[src/rtl/tcu_drl_issue_seq.sv]
// rtl/tcu_drl_issue_seq.sv - FEDP job issue sequencer with operand pacing and accumulator credits
module tcu_drl_issue_seq #(
    parameter int K_W     = 4,
    parameter int CREDITS = 4,
    parameter int MASK_W  = 8,
    parameter int ID_W    = 32
) (
    input  logic              clk,
    input  logic              reset,
    input  logic              req_valid,
    output logic              req_ready,
    input  logic [3:0]        req_fmt,
    input  logic [ID_W-1:0]   req_id,
    input  logic [MASK_W-1:0] req_mask,
    input  logic [K_W-1:0]    req_steps,
    input  logic              op_valid,
    output logic              op_ready,
    output logic              dp_valid,
    output logic [3:0]        dp_fmt,
    output logic [ID_W-1:0]   dp_id,
    output logic [MASK_W-1:0] dp_mask,
    output logic [K_W-1:0]    dp_step,
    output logic              dp_first,
    output logic              dp_last,
    input  logic              cr_ret,
    input  logic              flush,
    output logic              done_valid,
    output logic [ID_W-1:0]   done_id,
    output logic              done_flushed,
    output logic              busy,
    output logic              err_credit
);

    localparam int CW = $clog2(CREDITS + 1);
    localparam logic [CW-1:0] CRED_FULL = CW'(CREDITS);

    typedef enum logic [1:0] {S_IDLE, S_ISSUE, S_DRAIN} state_t;

    state_t              state;
    state_t              state_nxt;
    logic [K_W-1:0]      step;
    logic [K_W-1:0]      steps_q;
    logic [3:0]          fmt_q;
    logic [ID_W-1:0]     id_q;
    logic [MASK_W-1:0]   mask_q;
    logic [CW-1:0]       credits;
    logic                flushed;
    logic                fire;
    logic                cred_full;
    logic                last_step;

    assign cred_full = (credits == CRED_FULL);
    assign last_step = (step == steps_q);

    assign dp_valid     = fire;
    assign op_ready     = fire;
    assign dp_fmt       = fmt_q;
    assign dp_id        = id_q;
    assign dp_mask      = mask_q;
    assign dp_step      = step;
    assign dp_first     = (step == '0);
    assign dp_last      = last_step;
    assign done_id      = id_q;
    assign done_flushed = done_valid & flushed;

    // State register
    always_ff @(posedge clk or posedge reset) begin
        if (reset) begin
            state <= S_IDLE;
        end else begin
            state <= state_nxt;
        end
    end

    // Next-state: flush wins over a pending last beat; drain waits for every credit to come home
    always_comb begin
        state_nxt = state;
        case (state)
            S_IDLE:  if (req_valid) state_nxt = S_ISSUE;
            S_ISSUE: begin
                if (flush) begin
                    state_nxt = S_DRAIN;
                end else if (fire && last_step) begin
                    state_nxt = S_DRAIN;
                end
            end
            S_DRAIN: if (cred_full) state_nxt = S_IDLE;
            default: state_nxt = S_IDLE;
        endcase
    end

    // Outputs: a beat fires only in ISSUE with operands present, a free credit and no flush
    always_comb begin
        req_ready  = 1'b0;
        busy       = 1'b0;
        fire       = 1'b0;
        done_valid = 1'b0;
        case (state)
            S_IDLE:  req_ready = 1'b1;
            S_ISSUE: begin
                busy = 1'b1;
                fire = op_valid && (credits != '0) && !flush;
            end
            S_DRAIN: begin
                busy       = 1'b1;
                done_valid = cred_full;
            end
            default: ;
        endcase
    end

    // Job fields, step index, flush marker, credit counter and sticky overflow flag
    always_ff @(posedge clk or posedge reset) begin
        if (reset) begin
            fmt_q      <= '0;
            id_q       <= '0;
            mask_q     <= '0;
            steps_q    <= '0;
            step       <= '0;
            flushed    <= 1'b0;
            credits    <= CRED_FULL;
            err_credit <= 1'b0;
        end else begin
            if (state == S_IDLE && req_valid) begin
                fmt_q   <= req_fmt;
                id_q    <= req_id;
                mask_q  <= req_mask;
                steps_q <= req_steps;
                step    <= '0;
                flushed <= 1'b0;
            end
            // The step index stays on the last step so it never wraps at 2^K_W
            if (fire && !last_step) begin
                step <= step + K_W'(1);
            end
            if (state == S_ISSUE && flush) begin
                flushed <= 1'b1;
            end
            if (fire && !cr_ret) begin
                credits <= credits - CW'(1);
            end else if (!fire && cr_ret && !cred_full) begin
                credits <= credits + CW'(1);
            end
            if (cr_ret && !fire && cred_full) begin
                err_credit <= 1'b1;
            end
        end
    end

endmodule

[config.mk]
export PLATFORM = ihp-sg13g2
export DESIGN_NAME = tcu_drl_issue_seq
export DESIGN_NICKNAME = d
export VERILOG_FILES = /design/src/rtl/tcu_drl_issue_seq.sv
export SDC_FILE = /design/constraint.sdc
export NUM_CORES = 1
export LEC_CHECK = 0
export ABC_AREA = 1
export BUFFER_PORTS_ARGS = -buffer_cell sg13g2_buf_2
export CAP_MARGIN = 20
export CORE_MARGIN = 24
export CORE_UTILIZATION = 25
export CTS_CLUSTER_DIAMETER = 200
export DETAILED_ROUTE_END_ITERATION = 16
export PLACE_DENSITY = 0.51
export SLEW_MARGIN = 25
export SYNTH_ARGS = -nofsm -noshare
export SYNTH_HDL_FRONTEND = slang
export SYNTH_SLANG_ARGS = --single-unit
export TNS_END_PERCENT = 10
[constraint.sdc]
create_clock -name clk -period 2 [get_ports clk]
set_clock_uncertainty 0.1 [all_clocks]
set_input_delay 0.2 -clock clk [delete_from_list [all_inputs] [get_ports clk]]
set_output_delay 0.2 -clock clk [all_outputs]
set_load 0.1 [all_outputs]
==> key figures, run 1 <==
Detailed routing
  – 1st-iter DRT viols: 68
  – Routed wire per std cell: 29.16 um
  – Antenna viol nets, final: 0
  – TritonRoute pass-1 iters: 4
  – Vias: 2065
  – # DRC: 0
  – Vias per cell: 4.988
  – Drt total wl: 12.07 mm

Synthesis
  – Gate Count Post-Synth: 223
  – Synth cell types: 24
  – Avg Inst Size Synth: 21.50 um^2
  – Simple-Gate Fraction of Synth Area: 9.989%
  – Compound-Gate Fraction of Synth Area: 1.135%
  – Yosys reg bits: 59
  – Synth top area cells: dfrbpq_1 60%, mux2_1 18%, buf_1 5.0%
  – Multiplexer share of the synthesized area: 18.16%
  – XOR/XNOR share of the synthesized area: 1.513%
  – Synth top area share: 60.27%
  – Area leader, netlist: dfrbpq_1
  – Synthesized area: 0.004795 mm^2
  – Main combinational cell family by area after synthesis: multiplexers
  – Syn Nets: 277
  – Ys flop type: dfrbpq_1
  – Post-synthesis sequential area ratio: 60.27%
  – Yosys warnings: 1

Die
  – Die height: 186.5 um
  – Io pins: 143
  – Die area: 0.03478 mm^2
  – Rows: 35
  – Initial Utilization: 26.22%
  – Die width: 186.5 um
  – N_taps: 0
  – Core Area: 0.01829 mm^2

Finish
  – Nets: 465
  – Filler instances: 1118
  – Ant. Diodes: 0
  – Commonest non-fill, non-tap cell in the layout: buf_2
  – Fraction of layout cells with a size suffix above 1: 41.06%
  – Area grow syn2layout: 47.37%
  – Most frequent cells in the layout: 145 x buf_2, 59 x dfrbpq_1, 49 x dlygate4sd3_1, 48 x mux2_1, 24 x nand2_1
  – Final Util: 38.64%

Placed design
  – Port bufs: 142
  – Routability Congestion: 0.5524
  – Post-DP HPWL: 9.416 mm
  – Worst slack, placed: 0.7243 ns

Critical path
  – Buf/Inv on CP: 1
  – Crit path max fanout: 4
  – Worst Setup Start Kind: flop
  – CP arrival: 1.19 ns
  – Crit-path max cell delay: 0.21 ns
  – CP Class: reg2out
  – CP required: 1.70 ns
  – CP cell instances: nor2_2, nand2_1, nor2_1, and2_1, buf_2
  – CP endpoint kind: output pin
  – Top Family by Delay on Critical Path: simple AND/OR/NAND/NOR gates
  – Crit-path slowest cell: dfrbpq_1

Power
  – PD cells: 1124 mW/mm^2
  – Lkg Pwr: 763.2 nW
  – VDD IR-drop max: 9.446 mV

Global route
  – First-pass GRT wire length: 17.11 mm
  – Largest net degree at the start of global routing: 17
  – Total grt overflow: 0
  – Vias in the first global route: 2362
  – GRT Util Overall: 4.667%
  – Initial antenna violation count: 0

Timing
  – Hold_ws: 0.02658 ns
  – Slew @ Worst Pin: 0.2764 ns
  – Fmax: 0.6717 GHz
  – Final setup margin: 0.5112 ns
  – Max-slew violations: 0
  – Unrepaired setup endpoints after global routing: false
  – Max-fanout violation count: 1
  – Minimum clock period: 1.489 ns
  – Final TNS setup: 0 ns
  – Final setup fails: 0
  – Relative slew margins: 88.98%
  – Final Hold Vio Count: 0
  – Final Cycle Share: 74.44%

CTS
  – Post-CTS Setup Inserts: 0
  – Clock root buffer: buf_4
  – # H-tree levels: 4
  – Cts repair resizes: 0
  – Clock buffer depth: 2
  – Worst skew pair latency: 0.33 ns
  – Clock transition at path regs: 0.03 ns
  – CTS sink count: 59
  – Number of CTS-inserted buffers: 17
  – CTS tree: built

Status
  – Outcome: finished, violations left
  – Failing checks: fanout limit

Min path
  – Min-delay worst type: in2reg

Flow run
  – Max Cap Violations: 0
-- per-stage QoR --
stage,cell area (um^2),std cells,total power [mW]
floorplan,4795,223,6.283
global placement,5848,343,6.996
detailed placement,5848,343,6.999
CTS,7067,414,8.030
global route,7067,414,8.248
finish,7067,414,7.942
-- flip-flops by register name (all words and copies together) (netlist names) --
register,cells
dp_mask,8
credits,3
steps_q,4
dp_step,4
state,2
err_credit,1
flushed,1
dp_fmt,4
done_id,32
-- kinds of logic after synthesis --
group	after synthesis
xor+xnor	5
compound gates	5
flops	59
buf+inv	49
simple gates	57
mux	48
-- final cells by class --
cell class / instances / area, um^2 / share of cell area [%]
sequential: 59 / 2890 / 40.90
timing repair buffer: 208 / 2224 / 31.48
multi-input combinational: 115 / 1477 / 20.90
clock buffer: 17 / 391.9 / 5.546
inverter: 10 / 56.25 / 0.7959
clock inverter: 5 / 27.22 / 0.3851
-- final timing paths --
check / depth (start not counted) / start / slack (ns) / to
worst max-delay path: 5 / credits[0] / 0.51 / done_flushed
max in group asynchronous: 4 / reset / 1.28 / done_id[12]
worst max register to register: 5 / state[0] / 0.75 / done_id[4]
min in group asynchronous: 2 / reset / 0.05 / done_id[16]
worst min register to register: 1 / err_credit / 0.18 / err_credit
worst min-delay path: 4 / req_valid / 0.03 / state[1]
-- repair_timing --
action | in CTS | in global routing
hold buffers | 49 | 0
endpoints found under the setup margin | 0 | 0
endpoints found under the hold margin | 49 | 0
-- report_power, final --
part           switching, mW  internal (mW)
Combinational           3.42          0.962
Clock                  0.341          0.608
Sequential             0.247           2.36
-- worst reg2reg max path, delay by kind of cell (launching register included) --
kind | cells | stage delay (ns)
buf+inv | 2 | 0.31
flops | 1 | 0.19
mux | 1 | 0.15
simple gates | 2 | 0.38
-- synthesized netlist by cell type (all sizes together), types with 2 or more instances --
library cell  count
o21ai             2
mux2             48
dfrbpq           59
nand3            13
nor2              8
nand2            25
buf              39
xnor2             5
a21oi             2
nand2b            6
inv              10
-- layer usage --
layer	track usage, %	routed length, um	vias to the layer above
Metal1	-	-	1133
Metal2	10.81	6383	926
Metal3	8.128	5675	6
Metal4	0	13	0
Metal5	0	0	-
No activity file was read; power rests on OpenSTA's default activity.
==> run 2: changes to the inputs <==
clock period = 1.5 ns   (was 2 ns; I/O delays follow)
==> run 2 against run 1 <==
The run still ends with fanout limit unresolved. Via count is 0.34% lower. Cell area up 1.2%. Flip-flop and latch count did not move. Die area stayed put. Combinational power up 34%. Global-route usage rose by 0.19 points. Total power increased by 34%. Sequential power is 33% higher. Worst hold slack better by 0.050 ns.
==> key figures, run 2 (synthesis results as in run 1) <==
Status
  – Outcome: finished, violations left
  – Failing checks: fanout limit

Timing
  – Unrepaired setup endpoints after global routing: true
  – Final Cycle Share: 93.01%
  – Slew @ Worst Pin: 0.2363 ns
  – Fmax: 0.7168 GHz
  – Max-fanout violation count: 1
  – Final Hold Vio Count: 0
  – Minimum clock period: 1.395 ns
  – Max-slew violations: 0
  – Relative slew margins: 90.57%
  – Final setup fails: 0
  – Final TNS setup: 0 ns

Critical path
  – CP endpoint kind: output pin
  – Worst Setup Start Kind: flop
  – CP required: 1.25 ns
  – CP Class: reg2out
  – CP arrival: 1.15 ns
  – Crit path max fanout: 5

Power
  – Clock share of power: 12.0%
  – Pint: 5.248 mW
  – Net Sw Frac: 50.63%
  – Comb power frac: 55.3%
  – Pwr Total: 10.63 mW
  – Sequential power share: 32.7%
  – Lkg Pwr: 760.4 nW
  – PD cells: 1487 mW/mm^2
  – NetSw: 5.381 mW
  – VDD IR-drop max: 14.84 mV

Die
  – Io pins: 143
  – Die height: 186.5 um
  – Die width: 186.5 um
  – Initial Utilization: 26.22%
  – Core Area: 0.01829 mm^2
  – N_taps: 0
  – Die area: 0.03478 mm^2
  – Rows: 35

Detailed routing
  – # DRC: 0
  – TritonRoute pass-1 iters: 4
  – Vias: 2058
  – Routed wire per std cell: 29.48 um
  – 1st-iter DRT viols: 77
  – Drt total wl: 12.29 mm
  – Antenna viol nets, final: 0
  – Vias per cell: 4.935

Finish
  – Final Util: 39.10%
  – Nets: 468
  – Most frequent cells in the layout: 147 x buf_2, 59 x dfrbpq_1, 51 x dlygate4sd3_1, 48 x mux2_1, 23 x nand2_1
  – Ant. Diodes: 0
  – Commonest non-fill, non-tap cell in the layout: buf_2
  – Fraction of layout cells with a size suffix above 1: 42.21%
  – Number of flip-flops in the largest register: 32
  – Area grow syn2layout: 49.11%

Flow run
  – Max Cap Violations: 0

Global route
  – Total grt overflow: 0
  – GRT Util Overall: 4.861%
  – Vias in the first global route: 2431
  – First-pass GRT wire length: 17.83 mm
  – Largest net degree at the start of global routing: 17
  – Initial antenna violation count: 0

CTS
  – Worst skew pair latency: 0.33 ns
  – Post-CTS Setup Inserts: 0
  – Clock transition at path regs: 0.03 ns
  – Number of CTS-inserted buffers: 17
  – # H-tree levels: 4
  – Clock buffer depth: 2
  – CTS tree: built
  – CTS sink count: 59
  – Clock root buffer: buf_4

Min path
  – Min-delay worst type: in2reg

Placed design
  – Routability Congestion: 0.5609
  – Post-DP HPWL: 9.532 mm
  – Port bufs: 142
[run 2: cell count changes in the layout (fill, tap and decap cells not counted)]
cell / before / now
dlygate4sd3_1: 49 / 51
buf_1: 13 / 11
buf_8: 16 / 18
nor3_1: 1 / 0
buf_4: 2 / 1
nor2_1: 5 / 4
nor3_2: 0 / 1
nand2_2: 1 / 2
nor2_2: 3 / 4
buf_2: 145 / 147
nand2_1: 24 / 23
[run 2: what timing repair did]
item / in CTS / in global routing
hold buffers: 51 / 0
setup endpoints to repair: 0 / 4
hold endpoints to repair: 52 / 0
resized for setup: 0 / 3
[run 2: worst max-delay path, stage by stage, from the launching register on]
cell	delay, ns
dfrbpq_1	0.18
nand2b_2	0.14
nor2_2	0.11
nand2_2	0.11
inv_1	0.06
buf_2	0.22
[run 2: power groups by stage]
stage	Combinational, mW	Sequential [mW]	Clock, mW
6_report	5.87	3.48	1.28
5_1_grt	6.09	3.57	1.39
4_1_cts	5.92	3.49	1.32
3_5_place_dp	5.84	3.51	0
3_3_place_gp	5.84	3.50	0
2_1_floorplan	2.87	5.51	0
[run 2: worst paths after layout]
| kind | from | to | slack (ns) | depth (start not counted) |
|---|---|---|---|---|
| setup reg to reg | state[0] | done_id[26] | 0.40 | 5 |
| max in group asynchronous | reset | done_id[2] | 0.89 | 3 |
| hold reg to reg | err_credit | err_credit | 0.19 | 1 |
| min in group asynchronous | reset | done_id[14] | 0.11 | 2 |
| setup / recovery | state[1] | dp_valid | 0.10 | 5 |
| hold / removal | op_valid | state[0] | 0.08 | 6 |
[run 2: layer usage]
layer | global-route usage (%) | vias up | wire (um)
Metal5 | 0 | - | 0
Metal3 | 8.452 | 8 | 5750
Metal2 | 11.28 | 911 | 6520
Metal1 | - | 1139 | -
Metal4 | 0 | 0 | 22
[run 2: metrics by stage]
stage	instance area [um^2]	hold WS (ns)	worst slack, ns	std cells
5_1_grt	7151	0.08052	-0.009678	417
3_5_place_dp	5880	0.1784	0.3725	344
3_3_place_gp	5880	0.1775	0.3995	344
2_1_floorplan	4806	0.1602	-0.2544	223
6_report	7151	0.07694	0.1048	417
4_1_cts	7132	0.06798	0.01357	417
[run 2: layout make-up]
cell class | instances | area, um^2
repair buffers | 211 | 2293
flip-flops and latches | 59 | 2890
fillers | 1120 | 11140
multi-input cells | 115 | 1491
clock buffers | 17 | 391.9
clock inverters | 5 | 27.22
inverters | 10 | 56.25
